This design was run with modified .lib files in place of the original ASAP7 PDK's. Gate delays, capacitances and power were changed (see the excerpt below), so these are not the results of the original ASAP7. The PDK's .lef, .gds and wire RC files are unchanged.

[src/rtl/asteroid_pkg.sv]
// Shared constants, slot record and sweep FSM states for the asteroid motion engine.
package asteroid_pkg;

  localparam int unsigned COORD_W_DEF = 8;
  localparam int unsigned VEL_W_DEF   = 4;
  localparam int unsigned X_MAX_DEF   = 160;
  localparam int unsigned Y_MAX_DEF   = 120;

  typedef struct packed {
    logic                   alive;
    logic [COORD_W_DEF-1:0] x;
    logic [COORD_W_DEF-1:0] y;
    logic [VEL_W_DEF-1:0]   vx;
    logic [VEL_W_DEF-1:0]   vy;
  } slot_t;

  typedef enum logic [1:0] {IDLE, SWEEP, DONE} state_t;

endpackage

[src/rtl/axis_step.sv]
// One-axis position step: coordinate plus signed velocity, folded back into 0..limit-1.
module axis_step #(
  parameter int unsigned COORD_W = 8,
  parameter int unsigned VEL_W   = 4
) (
  input  logic [COORD_W-1:0] coord,
  input  logic [VEL_W-1:0]   vel,
  input  logic [COORD_W-1:0] limit,
  output logic [COORD_W-1:0] next_coord,
  output logic               out_of_range
);

  localparam int unsigned T_W = COORD_W + 2;

  logic signed [T_W-1:0] t;
  logic signed [T_W-1:0] lim_s;
  logic signed [T_W-1:0] fixed;

  always_comb begin
    lim_s        = $signed({2'b00, limit});
    t            = $signed({2'b00, coord}) + $signed({{(T_W-VEL_W){vel[VEL_W-1]}}, vel});
    fixed        = t;
    out_of_range = 1'b0;
    // |vel| < limit, so one correction always lands back in range
    if (t < 0) begin
      fixed        = t + lim_s;
      out_of_range = 1'b1;
    end else if (t >= lim_s) begin
      fixed        = t - lim_s;
      out_of_range = 1'b1;
    end
    next_coord = fixed[COORD_W-1:0];
  end

endmodule

[src/rtl/asteroid_motion_engine.sv]
// Per-tick sweep of asteroid slots with spawn/kill and a registered read port.
// Build option: ASTEROID_WRAP_EN selects screen wrap; otherwise edge-crossers are killed.
module asteroid_motion_engine #(
  parameter int unsigned NUM_SLOTS = 8,
  parameter int unsigned IDX_W     = $clog2(NUM_SLOTS),
  parameter int unsigned COORD_W   = asteroid_pkg::COORD_W_DEF,
  parameter int unsigned VEL_W     = asteroid_pkg::VEL_W_DEF,
  parameter int unsigned X_MAX     = asteroid_pkg::X_MAX_DEF,
  parameter int unsigned Y_MAX     = asteroid_pkg::Y_MAX_DEF
) (
  input  logic               clk,
  input  logic               reset_n,
  input  logic               move_tick,
  input  logic               spawn_valid,
  output logic               spawn_ready,
  input  logic [COORD_W-1:0] spawn_x,
  input  logic [COORD_W-1:0] spawn_y,
  input  logic [VEL_W-1:0]   spawn_vx,
  input  logic [VEL_W-1:0]   spawn_vy,
  input  logic               kill_valid,
  input  logic [IDX_W-1:0]   kill_idx,
  input  logic [IDX_W-1:0]   rd_idx,
  output logic [COORD_W-1:0] rd_x,
  output logic [COORD_W-1:0] rd_y,
  output logic               rd_alive,
  output logic               busy,
  output logic               sweep_done,
  output logic [IDX_W:0]     alive_count,
  output logic               tick_overrun
);
  import asteroid_pkg::*;

`ifdef ASTEROID_WRAP_EN
  localparam bit WRAP_EN = 1'b1;
`else
  localparam bit WRAP_EN = 1'b0;
`endif

  slot_t              slots_q [NUM_SLOTS];
  slot_t              slots_d [NUM_SLOTS];
  state_t             state_q;
  logic [IDX_W-1:0]   ptr_q;
  logic               pending_q;
  logic               overrun_q;
  logic [IDX_W:0]     alive_count_q;
  logic [IDX_W:0]     alive_cnt_d;
  logic [COORD_W-1:0] rd_x_q, rd_y_q;
  logic               rd_alive_q;

  logic               free_found;
  logic [IDX_W-1:0]   free_idx;
  slot_t              cur;
  logic [COORD_W-1:0] nx, ny;
  logic               x_oor, y_oor;

  // Descending scan so the lowest free index is the one left standing
  always_comb begin
    free_found = 1'b0;
    free_idx   = '0;
    for (int i = int'(NUM_SLOTS) - 1; i >= 0; i--) begin
      if (!slots_q[i].alive) begin
        free_found = 1'b1;
        free_idx   = IDX_W'(i);
      end
    end
  end

  assign spawn_ready = (state_q == IDLE) && free_found && !move_tick && !pending_q;
  assign cur         = slots_q[ptr_q];

  axis_step #(.COORD_W(COORD_W), .VEL_W(VEL_W)) u_step_x (
    .coord       (cur.x),
    .vel         (cur.vx),
    .limit       (COORD_W'(X_MAX)),
    .next_coord  (nx),
    .out_of_range(x_oor)
  );

  axis_step #(.COORD_W(COORD_W), .VEL_W(VEL_W)) u_step_y (
    .coord       (cur.y),
    .vel         (cur.vy),
    .limit       (COORD_W'(Y_MAX)),
    .next_coord  (ny),
    .out_of_range(y_oor)
  );

  // Order matters: sweep write, then kill (wins over sweep), then spawn into a dead slot
  always_comb begin
    for (int i = 0; i < int'(NUM_SLOTS); i++) slots_d[i] = slots_q[i];
    if (state_q == SWEEP && cur.alive) begin
      if (!WRAP_EN && (x_oor || y_oor)) begin
        slots_d[ptr_q].alive = 1'b0;
      end else begin
        slots_d[ptr_q].x = nx;
        slots_d[ptr_q].y = ny;
      end
    end
    if (kill_valid) slots_d[kill_idx].alive = 1'b0;
    if (spawn_valid && spawn_ready) begin
      slots_d[free_idx].alive = 1'b1;
      slots_d[free_idx].x  = (spawn_x >= COORD_W'(X_MAX)) ? COORD_W'(X_MAX - 1) : spawn_x;
      slots_d[free_idx].y  = (spawn_y >= COORD_W'(Y_MAX)) ? COORD_W'(Y_MAX - 1) : spawn_y;
      slots_d[free_idx].vx = spawn_vx;
      slots_d[free_idx].vy = spawn_vy;
    end
  end

  always_comb begin
    alive_cnt_d = '0;
    for (int i = 0; i < int'(NUM_SLOTS); i++) begin
      alive_cnt_d = alive_cnt_d + {{IDX_W{1'b0}}, slots_d[i].alive};
    end
  end

  always_ff @(posedge clk) begin
    if (!reset_n) begin
      for (int i = 0; i < int'(NUM_SLOTS); i++) slots_q[i] <= '0;
      state_q       <= IDLE;
      ptr_q         <= '0;
      pending_q     <= 1'b0;
      overrun_q     <= 1'b0;
      alive_count_q <= '0;
      rd_x_q        <= '0;
      rd_y_q        <= '0;
      rd_alive_q    <= 1'b0;
    end else begin
      for (int i = 0; i < int'(NUM_SLOTS); i++) slots_q[i] <= slots_d[i];
      alive_count_q <= alive_cnt_d;
      rd_x_q        <= slots_q[rd_idx].x;
      rd_y_q        <= slots_q[rd_idx].y;
      rd_alive_q    <= slots_q[rd_idx].alive;
      if (move_tick && pending_q) overrun_q <= 1'b1;
      case (state_q)
        IDLE: begin
          if (move_tick || pending_q) begin
            pending_q <= 1'b0;
            ptr_q     <= '0;
            state_q   <= SWEEP;
          end
        end
        SWEEP: begin
          if (move_tick) pending_q <= 1'b1;
          if (ptr_q == IDX_W'(NUM_SLOTS - 1)) state_q <= DONE;
          else ptr_q <= ptr_q + 1'b1;
        end
        DONE: begin
          if (move_tick) pending_q <= 1'b1;
          state_q <= IDLE;
        end
        default: state_q <= IDLE;
      endcase
    end
  end

  assign busy         = (state_q != IDLE);
  assign sweep_done   = (state_q == DONE);
  assign alive_count  = alive_count_q;
  assign tick_overrun = overrun_q;
  assign rd_x         = rd_x_q;
  assign rd_y         = rd_y_q;
  assign rd_alive     = rd_alive_q;

endmodule
[config.mk]
export PLATFORM = asap7
export DESIGN_NAME = asteroid_motion_engine
export DESIGN_NICKNAME = d
export VERILOG_FILES = /design/src/rtl/asteroid_pkg.sv /design/src/rtl/axis_step.sv /design/src/rtl/asteroid_motion_engine.sv
export SDC_FILE = /design/constraint.sdc
export NUM_CORES = 1
export LEC_CHECK = 0
export ABC_AREA = 1
export BUFFER_PORTS_ARGS = -buffer_cell BUFx2_ASAP7_75t_R
export CAP_MARGIN = 15
export CELL_PAD_IN_SITES_DETAIL_PLACEMENT = 2
export CELL_PAD_IN_SITES_GLOBAL_PLACEMENT = 2
export CORE_MARGIN = 1
export CORE_UTILIZATION = 44
export CORNER = TC
export CTS_CLUSTER_SIZE = 14
export DETAILED_ROUTE_END_ITERATION = 7
export MAX_ROUTING_LAYER = M5
export PLACE_DENSITY = 0.92
export SYNTH_ARGS = -nofsm -noshare
export SYNTH_HDL_FRONTEND = slang
export SYNTH_SLANG_ARGS = --single-unit
export TC_NLDM_LIB_FILES = /design/modified/asap7sc7p5t_AO_RVT_TT_nldm_211120.lib /design/modified/asap7sc7p5t_INVBUF_RVT_TT_nldm_220122.lib /design/modified/asap7sc7p5t_OA_RVT_TT_nldm_211120.lib /design/modified/asap7sc7p5t_SIMPLE_RVT_TT_nldm_211120.lib /design/modified/asap7sc7p5t_SEQ_RVT_TT_nldm_220123.lib
[constraint.sdc]
# times in ps, capacitances in fF
create_clock -name clk -period 1438 [get_ports clk]
set_clock_uncertainty 15 [all_clocks]
set_input_delay 71.9 -clock clk [delete_from_list [all_inputs] [get_ports clk]]
set_output_delay 71.9 -clock clk [all_outputs]
set_load 3 [all_outputs]
[asap7_excerpts/config.mk]
# Some lines of asap7/config.mk
# The design's config.mk overrides what is set with ?=.
export DONT_USE_CELLS          = *x1p*_ASAP7* *xp*_ASAP7*
export DONT_USE_CELLS          += SDF* ICG*
export IO_PLACER_H             ?= M4
export IO_PLACER_V             ?= M5
export PLACE_DENSITY ?= 0.60
export MIN_ROUTING_LAYER       ?= M2
export MIN_CLK_ROUTING_LAYER   ?= M4
export MAX_ROUTING_LAYER       ?= M7
[asap7_excerpts/tech.lef]
# Some lines of asap7/lef/asap7_tech_1x_201209.lef
LAYER M2
  TYPE ROUTING ;
  DIRECTION HORIZONTAL ;
  WIDTH 0.018 ;
  PITCH 0.045 0.036 ;
END M2
LAYER M3
  TYPE ROUTING ;
  DIRECTION VERTICAL ;
  PITCH 0.036 ;
  WIDTH 0.018 ;
END M3
LAYER M4
  TYPE ROUTING ;
  DIRECTION HORIZONTAL ;
  PITCH 0.048 ;
  WIDTH 0.024 ;
END M4
LAYER M5
  TYPE ROUTING ;
  DIRECTION VERTICAL ;
  PITCH 0.048 ;
  WIDTH 0.024 ;
END M5
LAYER M6
  TYPE ROUTING ;
  DIRECTION HORIZONTAL ;
  PITCH 0.064 ;
  WIDTH 0.032 ;
END M6
LAYER M7
  TYPE ROUTING ;
  DIRECTION VERTICAL ;
  PITCH 0.064 ;
  WIDTH 0.032 ;
  TYPE ROUTING ;
  DIRECTION VERTICAL ;
END M7
# Some lines of asap7/lef/asap7sc7p5t_28_R_1x_220121a.lef
SITE asap7sc7p5t
  CLASS CORE ;
  SIZE 0.054 BY 0.270 ;
END asap7sc7p5t
[asap7_excerpts/setRC.tcl]
# Some lines of asap7/setRC.tcl
# Resistance in kohm and capacitance in fF, per um of wire. Final timing uses extracted values instead.
set_layer_rc -layer M2 -resistance 4.62311E-02 -capacitance 1.84542E-01
set_layer_rc -layer M3 -resistance 3.63251E-02 -capacitance 1.53955E-01
set_layer_rc -layer M4 -resistance 2.03083E-02 -capacitance 1.89434E-01
set_layer_rc -layer M5 -resistance 1.93005E-02 -capacitance 1.71593E-01
set_layer_rc -layer M6 -resistance 1.18619E-02 -capacitance 1.76146E-01
set_layer_rc -layer M7 -resistance 1.25311E-02 -capacitance 1.47030E-01
set_wire_rc -signal -resistance 3.23151E-02 -capacitance 1.73323E-01
set_wire_rc -clock -resistance 5.13971E-02 -capacitance 1.44549E-01
[asap7_excerpts/modified/cells.lib]
/* modified .lib (not the original values) */
/* Excerpt of the modified library that the flow read. It holds, for a selection of cell families,
   the type with the most total area after synthesis of run 1. Some cells of the worst setup path
   after layout of run 1 are included. Some of that path's arcs have their delay table, with only
   the index points near the path's slews and loads. The other tables are samples, cut to their
   first index points. Units and nominal conditions, the same in each file, are given once.
   Everything else is left out. */
/* /design/modified/asap7sc7p5t_AO_RVT_TT_nldm_211120.lib (modified) */
library (asap7sc7p5t_AO_RVT_TT_nldm_211120) {
  delay_model : table_lookup;
  capacitive_load_unit (1,ff);
  leakage_power_unit : "1pW";
  time_unit : "1ps";
  voltage_unit : "1V";
  input_threshold_pct_fall : 50;
  input_threshold_pct_rise : 50;
  nom_voltage : 0.7;
  output_threshold_pct_fall : 50;
  output_threshold_pct_rise : 50;
  slew_lower_threshold_pct_fall : 10;
  slew_lower_threshold_pct_rise : 10;
  slew_upper_threshold_pct_fall : 90;
  slew_upper_threshold_pct_rise : 90;
  lu_table_template (delay_template_7x7_x1) {
    variable_1 : input_net_transition;
    variable_2 : total_output_net_capacitance;
  }
  cell (AO21x1_ASAP7_75t_R) {
    area : 0.08748;
    leakage_power () {
      value : 133.466;
    }
    pin (Y) {
      direction : output;
      function : "(A1 * A2) + (B)";
    }
    pin (A1) {
      direction : input;
      capacitance : 0.417019;
    }
    pin (A2) {
      direction : input;
      capacitance : 0.427515;
    }
    pin (B) {
      direction : input;
      capacitance : 0.428053;
    }
  }
  cell (AOI21x1_ASAP7_75t_R) {
    area : 0.11664;
    pin (Y) {
      direction : output;
      function : "(!A1 * !B) + (!A2 * !B)";
      timing () {
        related_pin : "A2";
        timing_sense : negative_unate;
        timing_type : combinational;
        cell_rise (delay_template_7x7_x1) {
          index_1 ("10, 20");
          index_2 ("0.36, 0.72");
          values ( \
            "13.7768, 15.6933", \
            "16.8333, 19.057" \
          );
        }
      }
    }
    pin (A1) {
      direction : input;
      capacitance : 0.83439;
    }
    pin (A2) {
      direction : input;
      capacitance : 0.722467;
    }
    pin (B) {
      direction : input;
      capacitance : 0.850778;
    }
  }
}
/* /design/modified/asap7sc7p5t_INVBUF_RVT_TT_nldm_220122.lib (modified) */
library (asap7sc7p5t_INVBUF_RVT_TT_nldm_211120) {
  lu_table_template (delay_template_7x7_x1) {
    variable_1 : input_net_transition;
    variable_2 : total_output_net_capacitance;
  }
  cell (BUFx2_ASAP7_75t_R) {
    area : 0.0729;
    leakage_power () {
      value : 234.653;
    }
    pin (Y) {
      direction : output;
      function : "A";
    }
    pin (A) {
      direction : input;
      capacitance : 0.373995;
    }
  }
  cell (BUFx6f_ASAP7_75t_R) {
    area : 0.1458;
    pin (Y) {
      direction : output;
      function : "A";
      timing () {
        related_pin : "A";
        timing_sense : positive_unate;
        timing_type : combinational;
        cell_fall (delay_template_7x7_x1) {
          index_1 ("80, 160, 320");
          index_2 ("23.04, 46.08");
          values ( \
            "82.9964, 104.753", \
            "103.676, 125.559", \
            "132.376, 154.917" \
          );
        }
      }
    }
    pin (A) {
      direction : input;
      capacitance : 0.842009;
    }
  }
  cell (INVx1_ASAP7_75t_R) {
    area : 0.04374;
    leakage_power () {
      value : 61.9021;
    }
    pin (Y) {
      direction : output;
      function : "!A";
      timing () {
        related_pin : "A";
        timing_sense : negative_unate;
        timing_type : combinational;
        cell_fall (delay_template_7x7_x1) {
          index_1 ("20, 40");
          index_2 ("1.44, 2.88, 5.76");
          values ( \
            "21.9339, 30.1788, 45.4231", \
            "29.2291, 40.3164, 57.4804" \
          );
        }
      }
    }
    pin (A) {
      direction : input;
      capacitance : 0.619928;
    }
  }
}
/* /design/modified/asap7sc7p5t_OA_RVT_TT_nldm_211120.lib (modified) */
library (asap7sc7p5t_OA_RVT_TT_nldm_211120) {
  lu_table_template (delay_template_7x7_x1) {
    variable_1 : input_net_transition;
    variable_2 : total_output_net_capacitance;
  }
  cell (OA21x2_ASAP7_75t_R) {
    area : 0.10206;
    leakage_power () {
      value : 216.943;
    }
    pin (Y) {
      direction : output;
      function : "(A1 * B) + (A2 * B)";
      timing () {
        related_pin : "A1";
        timing_sense : positive_unate;
        timing_type : combinational;
        cell_rise (delay_template_7x7_x1) {
          index_1 ("5, 10");
          index_2 ("1.44, 2.88");
          values ( \
            "31.5524, 37.0691", \
            "33.8274, 39.3404" \
          );
        }
      }
    }
    pin (A1) {
      direction : input;
      capacitance : 0.538043;
    }
    pin (A2) {
      direction : input;
      capacitance : 0.567344;
    }
    pin (B) {
      direction : input;
      capacitance : 0.555474;
    }
  }
}
/* /design/modified/asap7sc7p5t_SIMPLE_RVT_TT_nldm_211120.lib (modified) */
library (asap7sc7p5t_SIMPLE_RVT_TT_nldm_211120) {
  lu_table_template (delay_template_7x7_x1) {
    variable_1 : input_net_transition;
    variable_2 : total_output_net_capacitance;
  }
  power_lut_template (power_template_7x7_x1) {
    variable_1 : input_transition_time;
    variable_2 : total_output_net_capacitance;
  }
  cell (AND2x2_ASAP7_75t_R) {
    area : 0.08748;
    leakage_power () {
      value : 293.581;
    }
    pin (Y) {
      direction : output;
      function : "(A * B)";
      timing () {
        related_pin : "A";
        timing_sense : positive_unate;
        timing_type : combinational;
        cell_rise (delay_template_7x7_x1) {
          index_1 ("5, 10");
          index_2 ("1.44, 2.88");
          values ( \
            "25.9005, 30.6765", \
            "27.515, 32.2766" \
          );
        }
      }
    }
    pin (A) {
      direction : input;
      capacitance : 0.420494;
    }
    pin (B) {
      direction : input;
      capacitance : 0.4579;
    }
  }
  cell (FAx1_ASAP7_75t_R) {
    area : 0.20412;
    leakage_power () {
      value : 320.405;
    }
    pin (CON) {
      direction : output;
      function : "(!A * !B) + (!A * !CI) + (!B * !CI)";
    }
    pin (SN) {
      direction : output;
      function : "(A * B * !CI) + (A * !B * CI) + (!A * B * CI) + (!A * !B * !CI)";
      timing () {
        related_pin : "A";
        timing_sense : non_unate;
        timing_type : combinational;
        cell_fall (delay_template_7x7_x1) {
          index_1 ("20, 40");
          index_2 ("0.72, 1.44, 2.88");
          values ( \
            "42.1307, 55.8425, 82.9065", \
            "47.0917, 61.0362, 88.2461" \
          );
        }
      }
    }
    pin (A) {
      direction : input;
      capacitance : 1.73561;
    }
    pin (B) {
      direction : input;
      capacitance : 1.89687;
    }
    pin (CI) {
      direction : input;
      capacitance : 1.41974;
    }
  }
  cell (NAND2x1_ASAP7_75t_R) {
    area : 0.08748;
    leakage_power () {
      value : 199.806;
    }
    pin (Y) {
      direction : output;
      function : "(!A) + (!B)";
      timing () {
        related_pin : "B";
        timing_sense : negative_unate;
        timing_type : combinational;
        cell_rise (delay_template_7x7_x1) {
          index_1 ("80, 160");
          index_2 ("0.72, 1.44");
          values ( \
            "26.568, 33.7662", \
            "36.8458, 46.5205" \
          );
        }
      }
      internal_power () {
        related_pin : "B";
        rise_power (power_template_7x7_x1) {
          index_1 ("5, 10, 20");
          index_2 ("0.72, 1.44, 2.88");
          values ( \
            "0.176444, 0.183463, 0.189148", \
            "0.169503, 0.175002, 0.181363", \
            "0.162636, 0.16682, 0.173158" \
          );
        }
      }
    }
    pin (A) {
      direction : input;
      capacitance : 0.772343;
    }
    pin (B) {
      direction : input;
      capacitance : 0.772458;
    }
  }
  cell (NOR2x1_ASAP7_75t_R) {
    area : 0.08748;
    leakage_power () {
      value : 132.942;
    }
    pin (Y) {
      direction : output;
      function : "(!A * !B)";
      internal_power () {
        related_pin : "B";
        rise_power (power_template_7x7_x1) {
          index_1 ("5, 10, 20");
          index_2 ("0.72, 1.44, 2.88");
          values ( \
            "0.161938, 0.165111, 0.167392", \
            "0.156803, 0.161687, 0.163042", \
            "0.153278, 0.15588, 0.158772" \
          );
        }
      }
    }
    pin (A) {
      direction : input;
      capacitance : 0.781061;
    }
    pin (B) {
      direction : input;
      capacitance : 0.7934;
    }
  }
  cell (NOR3x1_ASAP7_75t_R) {
    area : 0.16038;
    pin (Y) {
      direction : output;
      function : "(!A * !B * !C)";
      timing () {
        related_pin : "B";
        timing_sense : negative_unate;
        timing_type : combinational;
        cell_fall (delay_template_7x7_x1) {
          index_1 ("20, 40");
          index_2 ("0.72, 1.44, 2.88");
          values ( \
            "17.1332, 20.0427, 25.4477", \
            "22.7695, 26.5072, 33.184" \
          );
        }
      }
    }
    pin (A) {
      direction : input;
      capacitance : 1.02636;
    }
    pin (B) {
      direction : input;
      capacitance : 0.997004;
    }
    pin (C) {
      direction : input;
      capacitance : 0.963456;
    }
  }
  cell (OR3x1_ASAP7_75t_R) {
    area : 0.08748;
    leakage_power () {
      value : 143.24;
    }
    pin (Y) {
      direction : output;
      function : "(A) + (B) + (C)";
      timing () {
        related_pin : "A";
        timing_sense : positive_unate;
        timing_type : combinational;
        cell_rise (delay_template_7x7_x1) {
          index_1 ("5, 10");
          index_2 ("0.72, 1.44");
          values ( \
            "21.1545, 26.0204", \
            "23.8188, 28.6755" \
          );
        }
      }
    }
    pin (A) {
      direction : input;
      capacitance : 0.567849;
    }
    pin (B) {
      direction : input;
      capacitance : 0.53094;
    }
    pin (C) {
      direction : input;
      capacitance : 0.531214;
    }
  }
  cell (XOR2x2_ASAP7_75t_R) {
    area : 0.16038;
    leakage_power () {
      value : 457.053;
    }
    pin (Y) {
      direction : output;
      function : "(A * !B) + (!A * B)";
      timing () {
        related_pin : "A";
        timing_sense : positive_unate;
        timing_type : combinational;
        when : "!B";
        cell_rise (delay_template_7x7_x1) {
          index_1 ("5, 10, 20");
          index_2 ("1.44, 2.88");
          values ( \
            "32.0283, 37.4601", \
            "33.7055, 39.1337", \
            "36.8155, 42.2183" \
          );
        }
      }
    }
    pin (A) {
      direction : input;
      capacitance : 0.709044;
    }
    pin (B) {
      direction : input;
      capacitance : 0.748464;
    }
  }
}
/* /design/modified/asap7sc7p5t_SEQ_RVT_TT_nldm_220123.lib (modified) */
library (asap7sc7p5t_SEQ_RVT_TT_nldm_220123) {
  lu_table_template (delay_template_7x7) {
    variable_1 : input_net_transition;
    variable_2 : total_output_net_capacitance;
  }
  power_lut_template (passive_power_template_7x1) {
    variable_1 : input_transition_time;
  }
  cell (DFFHQNx1_ASAP7_75t_R) {
    area : 0.2916;
    leakage_power () {
      value : 346.903;
    }
    pin (QN) {
      direction : output;
      function : "IQN";
    }
    pin (CLK) {
      direction : input;
      capacitance : 0.460494;
      internal_power () {
        when : "(!D * !QN)";
        fall_power (passive_power_template_7x1) {
          index_1 ("5, 10");
          values ( \
            "0.533668, 0.530477" \
          );
        }
      }
    }
    pin (D) {
      direction : input;
      capacitance : 0.542057;
    }
    ff (IQN,IQNN) {
      clocked_on : "CLK";
      next_state : "!D";
    }
  }
  cell (DFFHQNx3_ASAP7_75t_R) {
    area : 0.32076;
    pin (QN) {
      direction : output;
      function : "IQN";
      timing () {
        related_pin : "CLK";
        timing_sense : non_unate;
        timing_type : rising_edge;
        cell_fall (delay_template_7x7) {
          index_1 ("20, 40");
          index_2 ("5.76, 11.52, 23.04");
          values ( \
            "96.8913, 110.68, 131.108", \
            "103.493, 117.275, 137.708" \
          );
        }
      }
    }
    pin (CLK) {
      direction : input;
      capacitance : 0.461004;
    }
    pin (D) {
      direction : input;
      capacitance : 0.54192;
    }
    ff (IQN,IQNN) {
      clocked_on : "CLK";
      next_state : "!D";
    }
  }
}
(results with the modified .lib)
Cells and area after synthesis of run 1, for the excerpt's cell types
Cells by type: DFFHQNx1 (count 231, area of all instances 67.360 um^2); NAND2x1 (count 388, area of all instances 33.942 um^2); NOR2x1 (count 304, area of all instances 26.594 um^2); AO21x1 (count 227, area of all instances 19.858 um^2); AOI21x1 (count 144, area of all instances 16.796 um^2); OA21x2 (count 125, area of all instances 12.758 um^2); INVx1 (count 223, area of all instances 9.754 um^2); BUFx2 (count 96, area of all instances 6.998 um^2); NOR3x1 (count 43, area of all instances 6.896 um^2); AND2x2 (count 49, area of all instances 4.287 um^2); OR3x1 (count 49, area of all instances 4.287 um^2); BUFx6f (count 16, area of all instances 2.333 um^2); XOR2x2 (count 10, area of all instances 1.604 um^2); FAx1 (count 6, area of all instances 1.225 um^2); other types (25) (count 237, area of all instances 33.636 um^2); total (count 2148, area of all instances 248.327 um^2).

Slew, load and delay along the final worst setup path of run 1
With extracted wires. A load is pins plus wire; the timer also models wire resistance, so a delay can differ from the table's value at that load.

Path kind: reg2reg. Launch clock arrival: 150.0 ps.

Arc by arc: DFFHQNx3 (arc CLK to QN, edge in and out rise to fall, wire delay to the input 0.0 ps, input transition 22.2 ps, fanout 19, load capacitance 18.90 fF, arc delay 123.6 ps); BUFx6f (arc A to Y, edge in and out fall to fall, wire delay to the input 2.5 ps, input transition 85.6 ps, fanout 47, load capacitance 43.49 fF, arc delay 91.0 ps); NAND2x1 (arc B to Y, edge in and out fall to rise, wire delay to the input 26.0 ps, input transition 132.4 ps, fanout 1, load capacitance 0.90 fF, arc delay 35.4 ps); NAND2x1 (arc B to Y, edge in and out rise to fall, wire delay to the input 0.1 ps, input transition 38.1 ps, fanout 1, load capacitance 0.85 fF, arc delay 14.7 ps); NOR2x1 (arc B to Y, edge in and out fall to rise, wire delay to the input 0.1 ps, input transition 32.8 ps, fanout 1, load capacitance 1.26 fF, arc delay 19.6 ps); NOR3x1 (arc B to Y, edge in and out rise to fall, wire delay to the input 0.2 ps, input transition 23.7 ps, fanout 1, load capacitance 0.93 fF, arc delay 19.1 ps); NOR2x1 (arc B to Y, edge in and out fall to rise, wire delay to the input 0.1 ps, input transition 43.7 ps, fanout 2, load capacitance 2.12 fF, arc delay 27.2 ps); NAND2x1 (arc A to Y, edge in and out rise to fall, wire delay to the input 0.3 ps, input transition 34.4 ps, fanout 2, load capacitance 1.51 fF, arc delay 17.2 ps); INVx1 (arc A to Y, edge in and out fall to rise, wire delay to the input 0.1 ps, input transition 19.0 ps, fanout 1, load capacitance 2.10 fF, arc delay 28.8 ps); FAx1 (arc A to CON, edge in and out rise to fall, wire delay to the input 0.2 ps, input transition 38.0 ps, fanout 2, load capacitance 2.41 fF, arc delay 32.7 ps); INVx1 (arc A to Y, edge in and out fall to rise, wire delay to the input 0.6 ps, input transition 49.7 ps, fanout 2, load capacitance 2.03 fF, arc delay 42.5 ps); NAND3x1 (arc C to Y, edge in and out rise to fall, wire delay to the input 0.1 ps, input transition 50.2 ps, fanout 1, load capacitance 0.99 fF, arc delay 17.5 ps); (+10 left out); FAx1 (arc A to SN, edge in and out rise to fall, wire delay to the input 0.2 ps, input transition 34.4 ps, fanout 1, load capacitance 1.04 fF, arc delay 51.8 ps); INVx1 (arc A to Y, edge in and out fall to rise, wire delay to the input 0.1 ps, input transition 36.0 ps, fanout 1, load capacitance 1.56 fF, arc delay 33.1 ps); FAx1 (arc CI to SN, edge in and out rise to fall, wire delay to the input 0.1 ps, input transition 38.1 ps, fanout 1, load capacitance 0.88 fF, arc delay 49.7 ps); INVx1 (arc A to Y, edge in and out fall to rise, wire delay to the input 0.1 ps, input transition 33.7 ps, fanout 1, load capacitance 1.52 fF, arc delay 31.7 ps); FAx1 (arc CI to CON, edge in and out rise to fall, wire delay to the input 0.1 ps, input transition 36.3 ps, fanout 1, load capacitance 0.84 fF, arc delay 24.2 ps); INVx1 (arc A to Y, edge in and out fall to rise, wire delay to the input 0.1 ps, input transition 30.6 ps, fanout 1, load capacitance 1.62 fF, arc delay 31.1 ps); FAx1 (arc CI to CON, edge in and out rise to fall, wire delay to the input 0.1 ps, input transition 36.3 ps, fanout 1, load capacitance 0.68 fF, arc delay 23.1 ps); FAx1 (arc CON to SN, edge in and out fall to rise, wire delay to the input 0.0 ps, input transition 31.2 ps, fanout 1, load capacitance 0.66 fF, arc delay 19.0 ps); INVx1 (arc A to Y, edge in and out rise to fall, wire delay to the input 0.0 ps, input transition 38.8 ps, fanout 3, load capacitance 3.36 fF, arc delay 42.4 ps); NAND3x1 (arc C to Y, edge in and out fall to rise, wire delay to the input 0.3 ps, input transition 51.3 ps, fanout 3, load capacitance 3.02 fF, arc delay 44.5 ps); NAND2x1 (arc B to Y, edge in and out rise to fall, wire delay to the input 0.3 ps, input transition 50.0 ps, fanout 1, load capacitance 0.83 fF, arc delay 15.7 ps); AOI21x1 (arc A2 to Y, edge in and out fall to rise, wire delay to the input 0.1 ps, input transition 18.4 ps, fanout 1, load capacitance 0.67 fF, arc delay 18.2 ps).

Arrival time: 1318.7 ps. Data required time: 1553.5 ps. Slack: 234.8 ps.

(results with the modified .lib)
==> results, run 1 <==
- The number of sinks on the clock net is 231.
- Along the worst path, the maximum fanout reaches 47.
- The share of the yosys chip area belonging to registers is 0.2713.
- The tree is rooted in a BUFx8_ASAP7_75t_R.
- The DRC violation count after routing is 0.
- The final HPWL from detailed placement is 4656 um.
- Across the VDD grid, the largest voltage drop is 0.0005858 V.
- The post-route cell area is 257.5 um2.
- After detailed routing, the number of vias per cell comes to 8.156.
- In the post-route analysis, the smallest setup slack over all paths is 234.8 ps.
- The H-tree depth is 1.
- The proportion of synthesized flip-flops having asynchronous set or reset is 0.
- For this design the static power due to leakage is 354.1 nW.
- For this design, the CTS-stage hold fixing added 23 buffers.
- The worst setup slack after placement is 260.6 ps.
- The number of nets handed over by synthesis was 2189.
- The core region is 556.9 um2.
- Max-cap violations in this run came to 0.
- Data on the critical path is required at its endpoint by 1553 ps.
- Measured along the y axis, the die boundary spans 25.76 um.
- Setup repair after global routing left no endpoint under its margin.
- Of the cells placed in the final design, the portion with a size suffix greater than 1 is 0.1702.
- For this configuration, the core starts out at a cell density of 0.4459.
- Once the clock tree was built, the resizer swapped 0 gates to a different size.
- The placed cell area is 248.1 um2.
- The total length of routed wires is 7417 um.
- The total overflow left after global routing is 0.
- The final-report max-slew violation count is 0.
- The number of global-route vias before repair is 18.48k.
- The transition time of the tightest slew-check pin is 275.5 ps.
- The flow ran to the end, and the final reports show no timing, DRC or antenna violations.
- The buffer count from post-CTS setup fixing is 0.
- The minimum period implied by the final worst setup slack is 1203 ps.
- 60 I/O pins were placed.
- The number of buffer and inverter instances along the worst setup path is 7.
- The summed instance area of the synthesized netlist is 248.3 um2.
- The most common cell in the synthesized netlist is NAND2x1_ASAP7_75t_R.
- During placement, the flow inserted port buffers numbering 59.
- The standard-cell row count is 87.
- The register-to-register path setup slack is 235 ps.
- The share of synthesized area in the top cell type comes to 0.2713.
- The synthesized instance count is 2148.
- The total negative slack for setup checks is 0 ps.
- The most numerous cell type found on the critical path is NAND2x1_ASAP7_75t_R.
- The commonest register cell after synthesis is DFFHQNx1_ASAP7_75t_R.
- The number of buffers on the longest clock path is 3.
- The number of diodes added for antenna fixing is 0.
- The routed layout has 18.91k vias.
- The power per standard cell area is 1765 nW/um2.
- The largest total area in the synthesized netlist belongs to DFFHQNx1_ASAP7_75t_R.
- The worst setup path is of the reg -> reg kind.
- After the first detailed-routing iteration, the DRC count stood at 318.
- The fmax is 831.1 MHz.
- Dividing the detail-routed wire length by the instance count gives 3.198 um.
- TritonCTS built the clock tree.
- Setup violations remaining at the end of the flow were counted as 0.
- Once layout is complete, the utilization of the core stands at 0.4624.
- Entering global routing, the biggest net connects 82 pins.
- By area the synthesized netlist is led by DFFHQNx1_ASAP7_75t_R 27%, NAND2x1_ASAP7_75t_R 14%, NOR2x1_ASAP7_75t_R 11%.
- After detailed placement, the design holds a cell count of 2260.
- The CTS clock-pin slew for the worst setup and hold paths is 22 ps.
- The period utilization is 0.8367.
- The area growth from synthesis to layout is 3.699%.
- In this run, distinct cell masters in the synthesized netlist total 39.
- For this run, the detailed router's first-pass iteration total came to 4.
- The category of the worst setup path capture point is a flip-flop.
- The die covers 663.4 um2.
- The final non-filler cell total is 2319.
- STA puts the critical path data arrival time at 1319 ps.
- At the end of routability-driven placement, the weighted congestion stood at 0.6729.
- For this design, the slowest cell found on the critical path is DFFHQNx3_ASAP7_75t_R.
- The layout net count is 2172.
- The global router's overall resource usage is 0.1713.
- The post-detailed-route count of antenna-violating nets is 0.
- The final hold violation count was 0.
- The worst setup path is launched from a flip-flop.
- By count the netlist is led by 388 x NAND2x1_ASAP7_75t_R, 304 x NOR2x1_ASAP7_75t_R, 231 x DFFHQNx1_ASAP7_75t_R.
- The clock reaches the later pin of the worst-skew pair after 156 ps.
- The synthesized area divided by synthesized cell count is 0.1156 um2.
- The count of synthesis-stage warnings from yosys is 1.
- The critical path's top delay family is simple AND/OR/NAND/NOR gates.
- Clock tree synthesis inserted a total of 20 buffers.
- Measured along the x axis, the die boundary spans 25.76 um.
- Synthesis inferred 231 register bits.
- The worst min-delay path class is in -> reg.
- The biggest cell delay along the critical path is 124 ps.
- Headroom to the max-slew limit came out at 0.1392.
- The first global-routing pass estimated 10910 um of wire.
==> worst min-delay path: stages <==
cell and delay, ps:
BUFx2_ASAP7_75t_R 27, NOR2x1_ASAP7_75t_R 22, AO221x1_ASAP7_75t_R 50, AOI21x1_ASAP7_75t_R 15
==> cell usage in the layout (no fill, tap or decap), types with 2 or more instances in the layout <==
cell,netlist,final
AND2x2_ASAP7_75t_R,49,49
NAND2x1_ASAP7_75t_R,388,388
BUFx10_ASAP7_75t_R,0,2
BUFx6f_ASAP7_75t_R,16,23
BUFx8_ASAP7_75t_R,0,3
XOR2x2_ASAP7_75t_R,10,10
AO221x1_ASAP7_75t_R,3,3
FAx1_ASAP7_75t_R,6,6
AO21x1_ASAP7_75t_R,227,227
OAI21x1_ASAP7_75t_R,17,17
BUFx2_ASAP7_75t_R,96,90
INVx2_ASAP7_75t_R,1,2
NOR2x1_ASAP7_75t_R,304,304
INVx1_ASAP7_75t_R,223,219
AOI21x1_ASAP7_75t_R,144,144
OA211x2_ASAP7_75t_R,16,16
AND3x1_ASAP7_75t_R,14,14
NOR3x1_ASAP7_75t_R,43,43
NOR2x2_ASAP7_75t_R,6,6
AOI22x1_ASAP7_75t_R,57,57
BUFx5_ASAP7_75t_R,2,3
XNOR2x2_ASAP7_75t_R,2,2
NAND3x1_ASAP7_75t_R,42,42
AND4x1_ASAP7_75t_R,2,2
OR3x1_ASAP7_75t_R,49,49
BUFx3_ASAP7_75t_R,18,2
DFFHQNx2_ASAP7_75t_R,0,2
BUFx16f_ASAP7_75t_R,0,17
OA21x2_ASAP7_75t_R,125,125
AOI221x1_ASAP7_75t_R,16,16
DFFHQNx1_ASAP7_75t_R,231,228
AOI211x1_ASAP7_75t_R,17,17
NAND2x2_ASAP7_75t_R,5,5
INVx3_ASAP7_75t_R,1,3
==> cells by family after synthesis <==
| group | count (synthesis) | synth area share |
|---|---|---|
| simple gates | 905 | 0.3466 |
| buf+inv | 370 | 0.09341 |
| fa+ha+maj | 6 | 0.004932 |
| xor+xnor | 13 | 0.008455 |
| flops | 231 | 0.2713 |
| compound gates | 623 | 0.2753 |
==> flip-flops by register name (all words and copies together) (netlist names), named ones only <==
name	cells
rd_alive	1
pending_q	1
state_q	2
rd_x	8
alive_count	4
tick_overrun	1
slots_q	200
ptr_q	3
rd_y	8
==> cell type report <==
cell class | instances | area, um2
fillers | 3589 | 299.3
well taps | 174 | 5.074
inverters | 226 | 10.10
multi-input cells | 1547 | 157.8
flip-flops and latches | 231 | 67.42
clock buffers | 35 | 7.465
repair buffers | 105 | 9.360
clock inverters | 1 | 0.3208
==> where the power goes <==
| part | internal [W] | leakage [nW] | total [W] | switching [W] |
|---|---|---|---|---|
| logic | 0.0000365 | 258 | 0.000124 | 0.0000874 |
| clock network | 0.0000748 | 19.5 | 0.000147 | 0.0000718 |
| registers | 0.000181 | 77.0 | 0.000184 | 0.00000286 |
| total | 0.000292 | 354 | 0.000454 | 0.000162 |
==> worst paths after layout <==
path,from,cells past startpoint,endpoint
worst min register to register,slots_q[2][7]$_SDFFE_PN0P_,1,slots_q[2][7]$_SDFFE_PN0P_
worst max register to register,flip-flop,32,alive_count[2]$_SDFF_PN0_
worst max-delay path,flip-flop,32,alive_count[2]$_SDFF_PN0_
worst min-delay path,kill_idx[0],4,slots_q[2][24]$_SDFF_PN0_
==> stage by stage <==
step,hold WS (ps),total power (W)
2_1_floorplan,47.32,0.0002937
3_3_place_gp,48.65,0.0003093
3_5_place_dp,49.67,0.0003123
4_1_cts,0.05193,0.0004526
5_1_grt,1.648,0.0004656
6_report,4.885,0.0004544
==> layer usage <==
metal  wire (um)  global-route usage  up-vias
M6             0                   -        0
M7             0                   -        -
M4           718             0.02218      114
M2          2713              0.3001    10814
M5           144             0.01852        0
M1             -                   -     6949
M3          3840              0.2917     1036
Note: power is estimated with default switching activity, not from simulation.
==> run 2, diff against run 1 <==
--- a/config.mk
+++ b/config.mk
@@ -11,12 +11,12 @@
 export CELL_PAD_IN_SITES_DETAIL_PLACEMENT = 2
 export CELL_PAD_IN_SITES_GLOBAL_PLACEMENT = 2
 export CORE_MARGIN = 1
-export CORE_UTILIZATION = 44
+export CORE_UTILIZATION = 41
 export CORNER = TC
 export CTS_CLUSTER_SIZE = 14
 export DETAILED_ROUTE_END_ITERATION = 7
 export MAX_ROUTING_LAYER = M5
-export PLACE_DENSITY = 0.92
+export PLACE_DENSITY = 0.87
 export SYNTH_ARGS = -nofsm -noshare
 export SYNTH_HDL_FRONTEND = slang
 export SYNTH_SLANG_ARGS = --single-unit
==> constraint.sdc (replaced) <==
# times in ps, capacitances in fF
create_clock -name clk -period 1150 [get_ports clk]
set_clock_uncertainty 15 [all_clocks]
set_input_delay 57.5 -clock clk [delete_from_list [all_inputs] [get_ports clk]]
set_output_delay 57.5 -clock clk [all_outputs]
set_load 3 [all_outputs]
(results with the modified .lib)
==> results, run 2 (synthesis gave the netlist of run 1 again) <==
- The flow ran to the end, and the final reports show no timing, DRC or antenna violations.
- The share of post-route cells with drive strength above 1 was 0.1801 (+0.009938).
- The power per standard cell area is 2211 nW/um2 (+25%).
- The routed wire length per instance is 3.176 um (-0.71%).
- The register ranked first by flip-flop count is slots_q.
- The period utilization was 0.9550 (+0.1183).
- The sum of M4 wire segment lengths after detailed routing was 604 um (-16%).
- The post-route cell area was 261.5 um2 (+1.5%).
- The number of diodes added for antenna fixing is 0 (unchanged).
- The final hold violation count was 0 (unchanged).
- The biggest cell delay along the critical path came to 83 ps (-41 ps).
- The floorplan die area came to 708.1 um2 (+6.7%).
- The global route total overflow is 0 (unchanged).
- The minimum period implied by the final worst setup slack is 1098 ps (-105.0 ps).
- The total length of routed wires was 7466 um (+0.66%).
- The DRC violation count after routing is 0 (unchanged).
- The final-report max-slew violation count is 0 (unchanged).
- The transition time of the tightest slew-check pin is 275.5 ps (+0.04483 ps).
- Setup repair after global routing left no endpoint under its margin.
- The cell occurring most often along the worst timing path is NAND2x1_ASAP7_75t_R.
- The pin count of the biggest net entering global routing is 82 (unchanged).
- The fmax came to 910.6 MHz (+9.6%).
- TritonCTS built the clock tree.
- The detailed-router iteration count before antenna repair is 6 (+2).
- The die span in x is 26.61 um (+3.3%).
- The number of buffers on the longest clock path came to 3 (unchanged).
- The M3 wire length is 3905 um (+1.7%).
- The I/O pin count is 60 (unchanged).
- The global-route wire length before repair is 10900 um (about the same).
- The layout net count is 2202 (+1.4%).
- The switching power share of the total came to 0.3538 (-0.002923).
- The total core area is 597.1 um2 (+7.2%).
- The portion of total power attributed to sequential cells is 0.396 (-0.008).
- The slowest stage of the critical path is the DFFHQNx2_ASAP7_75t_R cell.
- The leakage power total is 368.7 nW (+4.1%).
- The global router's overall resource usage is 0.1627 (-0.008646).
- The number of buffers added on ports is 59 (unchanged).
- The number of max-cap violations is 0 (unchanged).
- The maximum vdd drop is 0.0007838 V (+34%).
- The CTS clock-pin slew for the worst setup and hold paths is 24 ps (+2 ps).
- The worst min-delay path class is in -> reg.
- The worst path arrival time is 1218 ps (-101 ps).
- The post-detailed-route count of antenna-violating nets was 0 (unchanged).
- The clock network fraction of design power is 0.331 (+0.008).
- The final weighted congestion in routability-driven placement is 0.6381 (-5.2%).
- The via total after detailed routing is 19.16k (+1.3%).
- The starting density of the core was 0.4159 (-0.03002).
- The headroom to the max-slew limit came to 0.1391 (-0.0001400).
- The standard-cell row count came to 90 (+3.4%).
- The total negative slack for setup checks is 0 ps (unchanged).
- The wire length on M2 is 2809 um (+3.5%).
- The number of buffer and inverter instances along the worst setup path is 7 (unchanged).
- The library cell used most frequently in the layout, excluding fill and tap cells, is NAND2x1_ASAP7_75t_R.
- The clock tree root driver cell is BUFx8_ASAP7_75t_R.
- The setup path with the least slack is of type reg -> reg.
- On the critical path the largest part of the delay comes from simple AND/OR/NAND/NOR gates.
- The combinational group share of total power is 0.273 (about the same).
- STA classifies the critical path startpoint as a flip-flop.
- The data required time of the worst path is 1270 ps (-284 ps).
- The number of sinks on the clock net is 231 (unchanged).
- The number of buffers inserted during clock tree synthesis came to 21 (+5.0%).
- The setup-violating endpoint count in the final report is 0 (unchanged).
- The library cells used most frequently in the layout, excluding fill and tap cells, are 388 x NAND2x1_ASAP7_75t_R, 304 x NOR2x1_ASAP7_75t_R, 228 x DFFHQNx1_ASAP7_75t_R.
- The source-to-sink clock delay at the later pin of the worst-skew pair came to 155 ps (about the same).
- The final HPWL from detailed placement is 4787 um (+2.8%).
- The die outline height is 26.61 um (+3.3%).
- The switching power is 0.0002046 W (+26%).
- The number of global-route vias before repair came to 18.63k (+0.84%).
- The initial DRC count is 294 (-7.5%).
- Compared with the post-synthesis result, the final layout area differs by 5.301%.
- The filler cell count in the final layout is 3830 (+6.7%).
- The flip-flop count of the largest register after layout is 200 (unchanged).
- The internal power is 0.0003733 W (+28%).
- The placed cell area came to 250.3 um2 (+0.89%).
- The H-tree depth is 1 (unchanged).
- The vias per cell was 8.148 (about the same).
- The peak fanout along the critical path is 32 (-32%).
- The worst setup path is captured at a flip-flop.
## run 2: power groups by stage
stage          registers (W)  clock network, W  logic, W
3_3_place_gp        0.000239                 0  0.000151
6_report            0.000229          0.000191  0.000158
5_1_grt             0.000229          0.000199  0.000165
2_1_floorplan       0.000238                 0  0.000130
3_5_place_dp        0.000239                 0  0.000154
4_1_cts             0.000229          0.000192  0.000156
## run 2: final cells by class
| type | instances | area, um2 | share of cell area |
|---|---|---|---|
| Clock buffer | 30 | 7.698 | 0.02944 |
| Clock inverter | 3 | 0.2624 | 0.001004 |
| Inverter | 226 | 10.10 | 0.03864 |
| Multi-Input combinational cell | 1547 | 157.8 | 0.6033 |
| Sequential cell | 231 | 67.42 | 0.2578 |
| Tap cell | 180 | 5.249 | 0.02007 |
| Timing Repair Buffer | 134 | 12.99 | 0.04968 |
## run 2: timing repair
action                                 4_1_cts  5_1_grt
setup buffers                                0        2
gates resized for setup                      0        6
endpoints found under the hold margin       91        0
hold buffers                                36        0
setup endpoints to repair                    0        1
## run 2: metrics by stage
step / instances / worst slack [ps] / power (W) / hold slack, ps / util
after floorplan: 2148 / 132.4 / 0.0003671 / 47.32 / -
after global placement: 2280 / 81.97 / 0.0003891 / 48.86 / 0.4192
after detailed placement: 2280 / 64.48 / 0.0003923 / 49.56 / 0.4192
after CTS: 2349 / 48.28 / 0.0005772 / 0.1374 / 0.4369
after global routing: 2351 / 7.869 / 0.0005937 / 4.266 / 0.4380
final: 2351 / 51.80 / 0.0005782 / 6.941 / 0.4380
## run 2: final timing paths
| kind | startpoint | endpoint | slack [ps] | cells after the start |
|---|---|---|---|---|
| worst max-delay path | flip-flop | alive_count[2]$_SDFF_PN0_ | 52 | 30 |
| worst min-delay path | spawn_x[4] | slots_q[4][20]$_SDFF_PN0_ | 7 | 5 |
| worst max register to register | flip-flop | alive_count[2]$_SDFF_PN0_ | 52 | 30 |
| worst min register to register | slots_q[0][1]$_SDFFE_PN0P_ | slots_q[0][1]$_SDFFE_PN0P_ | 49 | 1 |
## run 2: worst min-delay path: stages
cell                 delay [ps]
BUFx2_ASAP7_75t_R            25
NOR2x1_ASAP7_75t_R           12
INVx1_ASAP7_75t_R            49
AOI22x1_ASAP7_75t_R          31
AOI21x1_ASAP7_75t_R          15
## run 2: per-layer routing
layer  part of all wire  up-vias  track usage
M7                    0        -            -
M3                 0.52      989       0.2821
M1                    -     7004            -
M4                0.081      108      0.01782
M2                 0.38    11055       0.2807
M5                0.020        0      0.01837
M6                    0        0            -
==> run 3, diff against run 2 <==
--- a/config.mk
+++ b/config.mk
@@ -5,7 +5,6 @@
 export SDC_FILE = /design/constraint.sdc
 export NUM_CORES = 1
 export LEC_CHECK = 0
-export ABC_AREA = 1
 export BUFFER_PORTS_ARGS = -buffer_cell BUFx2_ASAP7_75t_R
 export CAP_MARGIN = 15
 export CELL_PAD_IN_SITES_DETAIL_PLACEMENT = 2
@@ -16,7 +15,7 @@
 export CTS_CLUSTER_SIZE = 14
 export DETAILED_ROUTE_END_ITERATION = 7
 export MAX_ROUTING_LAYER = M5
-export PLACE_DENSITY = 0.87
+export PLACE_DENSITY = 0.86
 export SYNTH_ARGS = -nofsm -noshare
 export SYNTH_HDL_FRONTEND = slang
 export SYNTH_SLANG_ARGS = --single-unit
(results with the modified .lib)
==> results, run 3 <==
- The die outline height came to 25.84 um (-2.9%).
- The DRC violation count after routing came to 0 (unchanged).
- By instance count, the cell type seen most on the critical path is FAx1_ASAP7_75t_R.
- The share of the yosys chip area belonging to registers is 0.2891 (+0.01786).
- The footprint of the flip-flops and latches is 67.40 um2 (about the same).
- The proportion of synthesized flip-flops having asynchronous set or reset is 0 (unchanged).
- The number of buffers on the longest clock path is 3 (unchanged).
- The flip-flop count of the largest register after layout was 200 (unchanged).
- The summed instance area of the synthesized netlist was 233.0 um2 (-6.2%).
- The global route total overflow was 0 (unchanged).
- The count of different cell masters after synthesis came to 45 (+15%).
- The synthesized area divided by synthesized cell count is 0.1174 um2 (+1.5%).
- The fraction of synthesized cell area taken by the top area cell type came to 0.2891 (+0.01786).
- The standard-cell row count was 87 (-3.3%).
- The global-route wire length before repair is 11540 um (+5.8%).
- The H-tree depth was 1 (unchanged).
- The number of buffers added on ports is 59 (unchanged).
- The I/O pin count was 60 (unchanged).
- The flow ran to the end, but the final reports show violations.
- The starting density of the core is 0.4174 (+0.001527).
- The post-layout total power is 0.0005442 W (-5.9%).
- The worst setup path is captured at a flip-flop.
- Sorting the synthesized cells by area gives the leading types as DFFHQNx1_ASAP7_75t_R 29%, OA211x2_ASAP7_75t_R 11%, NAND2x1_ASAP7_75t_R 8.6%.
- The most numerous cell in the Yosys netlist is DFFHQNx1_ASAP7_75t_R.
- The number of global-route vias before repair is 18.34k (-1.6%).
- The minimum period implied by the final worst setup slack was 1272 ps (+173.8 ps).
- The clock tree root driver cell is BUFx8_ASAP7_75t_R.
- The post-route cell area is 250.1 um2 (-4.3%).
- The period utilization is 1.106 (+0.1511).
- The final HPWL from detailed placement is 5418 um (+13%).
- slots_q holds more flip-flops than any other register.
- The final-report max-slew violation count came to 0 (unchanged).
- The number of cells on the worst reg-to-reg path was 25 (-17%).
- The leakage power total is 395.0 nW (+7.1%).
- The area used by multi-input combinational logic was 138.2 um2 (-12%).
- Setup repair after global routing could not meet its margin everywhere.
- The global router's overall resource usage is 0.1841 (+0.02143).
- The layout net count is 2030 (-7.8%).
- The routed wire length per instance is 3.755 um (+18%).
- The power per standard cell area was 2175 nW/um2 (-1.6%).
- The biggest area contributor in the post-synthesis netlist is DFFHQNx1_ASAP7_75t_R.
- The top cell types in the final layout, fill and taps aside, are 229 x DFFHQNx1_ASAP7_75t_R, 228 x NAND2x1_ASAP7_75t_R, 218 x OA211x2_ASAP7_75t_R.
- The biggest cell delay along the critical path came to 95 ps (+13 ps).
- The highest-delay cell along the critical path is DFFHQNx3_ASAP7_75t_R.
- The floorplan die area is 667.6 um2 (-5.7%).
- The number of synthesized register bits is 231 (unchanged).
- The worst path arrival time is 1388 ps (+171 ps).
- The vias per cell is 9.174 (+13%).
- The peak fanout along the critical path is 6 (-81%).
- The sum of M4 wire segment lengths after detailed routing is 883 um (+46%).
- The checks that failed: setup timing.
- The detailed-router iteration count before antenna repair was 5 (-1).
- The post-detailed-route count of antenna-violating nets was 0 (unchanged).
- The filler cell count in the final layout was 3495 (-8.7%).
- The headroom to the max-slew limit is 0.1095 (-0.02955).
- In this run the worst hold path is classified as in -> reg.
- The setup-violating endpoint count in the final report is 4 (+4).
- The setup slack after layout is -122.0 ps (-173.8 ps).
- The synthesized net count is 2026 (-7.4%).
- The capture point of the worst path is alive_count[2]$_SDFF_PN0_.
- The startpoint type of the worst setup path is a flip-flop.
- The CTS clock-pin slew for the worst setup and hold paths came to 24 ps (about the same).
- The commonest register cell after synthesis is DFFHQNx1_ASAP7_75t_R.
- The CTS tree is built.
- The fmax came to 786.2 MHz (-14%).
- The M3 wire length is 4121 um (+5.5%).
- In the synthesized netlist, the cells that appear most often are 231 x DFFHQNx1_ASAP7_75t_R, 228 x NAND2x1_ASAP7_75t_R, 218 x OA211x2_ASAP7_75t_R.
- The final weighted congestion in routability-driven placement is 0.7402 (+16%).
- The total stage count of the critical path came to 25 (-17%).
- The synthesized instance count is 1985 (-7.6%).
- The wire length on M2 is 2889 um (+2.8%).
- The register-to-register path setup slack came to -122 ps (-174 ps).
- The number of buffer and inverter instances along the worst setup path is 6 (-1).
- The number of sinks on the clock net is 231 (unchanged).
- The initial DRC count is 551 (+87%).
- The die span in x was 25.84 um (-2.9%).
- The transition time of the tightest slew-check pin is 285.0 ps (+9.456 ps).
- The share of post-route cells with drive strength above 1 came to 0.3532 (+0.1731).
- The via total after detailed routing came to 19.94k (+4.1%).
- The pin count of the biggest net entering global routing is 115 (+40%).
- Leaving out fill and tap cells, the most frequent cell in the layout is DFFHQNx1_ASAP7_75t_R.
- The maximum vdd drop is 0.0009374 V (+20%).
- The final hold violation count is 0 (unchanged).
- The number of diodes added for antenna fixing is 0 (unchanged).
- The type of the worst setup path is reg -> reg.
- The placed cell area is 237.3 um2 (-5.2%).
- In this run the critical register-to-register path is captured at alive_count[2]$_SDFF_PN0_.
- The total length of routed wires came to 8159 um (+9.3%).
- The number of buffers inserted during clock tree synthesis was 20 (-4.8%).
- The count of synthesis-stage warnings from yosys is 1 (unchanged).
- The number of max-cap violations was 0 (unchanged).
- The total core area is 558.1 um2 (-6.5%).
- The data required time of the worst path is 1266 ps (-3 ps).
- The source-to-sink clock delay at the later pin of the worst-skew pair is 157 ps (+2 ps).
- The critical path's top delay family is compound AO/OA/AOI/OAI gates.
- The area growth from synthesis to layout is 7.366%.
## run 3: cell count changes after synthesis, moves of 38 or more
cell | previous run | this run
AND4x1_ASAP7_75t_R | 2 | 48
AOI22x1_ASAP7_75t_R | 57 | 4
AND3x1_ASAP7_75t_R | 14 | 121
OA211x2_ASAP7_75t_R | 16 | 218
AOI21x1_ASAP7_75t_R | 144 | 14
AND2x2_ASAP7_75t_R | 49 | 104
AO21x1_ASAP7_75t_R | 227 | 89
NOR2x1_ASAP7_75t_R | 304 | 73
OA21x2_ASAP7_75t_R | 125 | 68
NAND2x1_ASAP7_75t_R | 388 | 228
OR3x1_ASAP7_75t_R | 49 | 98
AO32x1_ASAP7_75t_R | 1 | 39
BUFx2_ASAP7_75t_R | 96 | 167
## run 3: worst min path at each step
| stage | cells past startpoint | endpoint | startpoint | slack (ps) |
|---|---|---|---|---|
| 3_3_place_gp | 1 | slots_q[7][21]$_SDFF_PN0_ | slots_q[7][21]$_SDFF_PN0_ | 48 |
| 5_1_grt | 3 | slots_q[1][13]$_SDFF_PN0_ | spawn_y[7] | 7 |
| 6_report | 4 | slots_q[6][20]$_SDFF_PN0_ | spawn_x[4] | 8 |
| 3_5_place_dp | 1 | slots_q[0][21]$_SDFF_PN0_ | slots_q[0][21]$_SDFF_PN0_ | 48 |
| 2_1_floorplan | 1 | slots_q[0][21]$_SDFF_PN0_ | slots_q[0][21]$_SDFF_PN0_ | 46 |
| 4_1_cts | 5 | slots_q[6][16]$_SDFF_PN0_ | spawn_x[0] | 4 |
## run 3: area by class of cell
cell class / count / share of cell area
clock buffer: 30 / 0.02769
clock inverter: 2 / 0.001515
inverter: 218 / 0.03853
multi-input combinational: 1324 / 0.5527
sequential: 231 / 0.2695
tap: 174 / 0.02028
timing repair buffer: 194 / 0.08988
## run 3: tightest hold or removal path, delay by kind of cell
kind	cells	cell delay [ps]
buffers and inverters	1	22
AND/OR/NAND/NOR	1	41
AO/OA/AOI/OAI	2	56
## run 3: cells by family after synthesis
group	count (synthesis)	synth area share
fa+ha+maj	7	0.005820
simple gates	746	0.2887
xor+xnor	21	0.01446
buf+inv	430	0.1175
compound gates	550	0.2844
flops	231	0.2891
## run 3: metrics by stage
stage                       util  hold slack (ps)  instances  setup slack, ps  TNS, ps
after floorplan                -            46.08       1985           -114.3   -412.1
after global placement    0.4253            48.12       2092           -84.19   -283.4
after detailed placement  0.4253            48.33       2092           -116.3   -398.9
after CTS                 0.4475            4.497       2171           -102.4   -327.0
after global routing      0.4482            6.633       2173           -167.7   -592.5
final                     0.4482            8.339       2173           -122.0   -411.4
## run 3: timing repair
item                                    4_1_cts  5_1_grt
hold buffers                                 33        0
endpoints found under the setup margin        4        4
endpoints found under the hold margin        90        0
setup buffers                                11        2
gates cloned                                  4        0
resized for setup                            15        1
pin swaps                                    19        4
## run 3: layer usage
layer / part of all wire / GRT usage
M6: 0 / -
M5: 0.032 / 0.03034
M7: 0 / -
M3: 0.51 / 0.3073
M4: 0.11 / 0.03336
M2: 0.35 / 0.3114
## run 3: power by group
part	total, W	internal [W]	leakage, nW	switching [W]
Combinational	0.000138	0.0000534	300	0.0000841
Clock	0.000177	0.0000880	18.4	0.0000893
Sequential	0.000229	0.000226	76.9	0.00000338
Total	0.000544	0.000367	395	0.000177
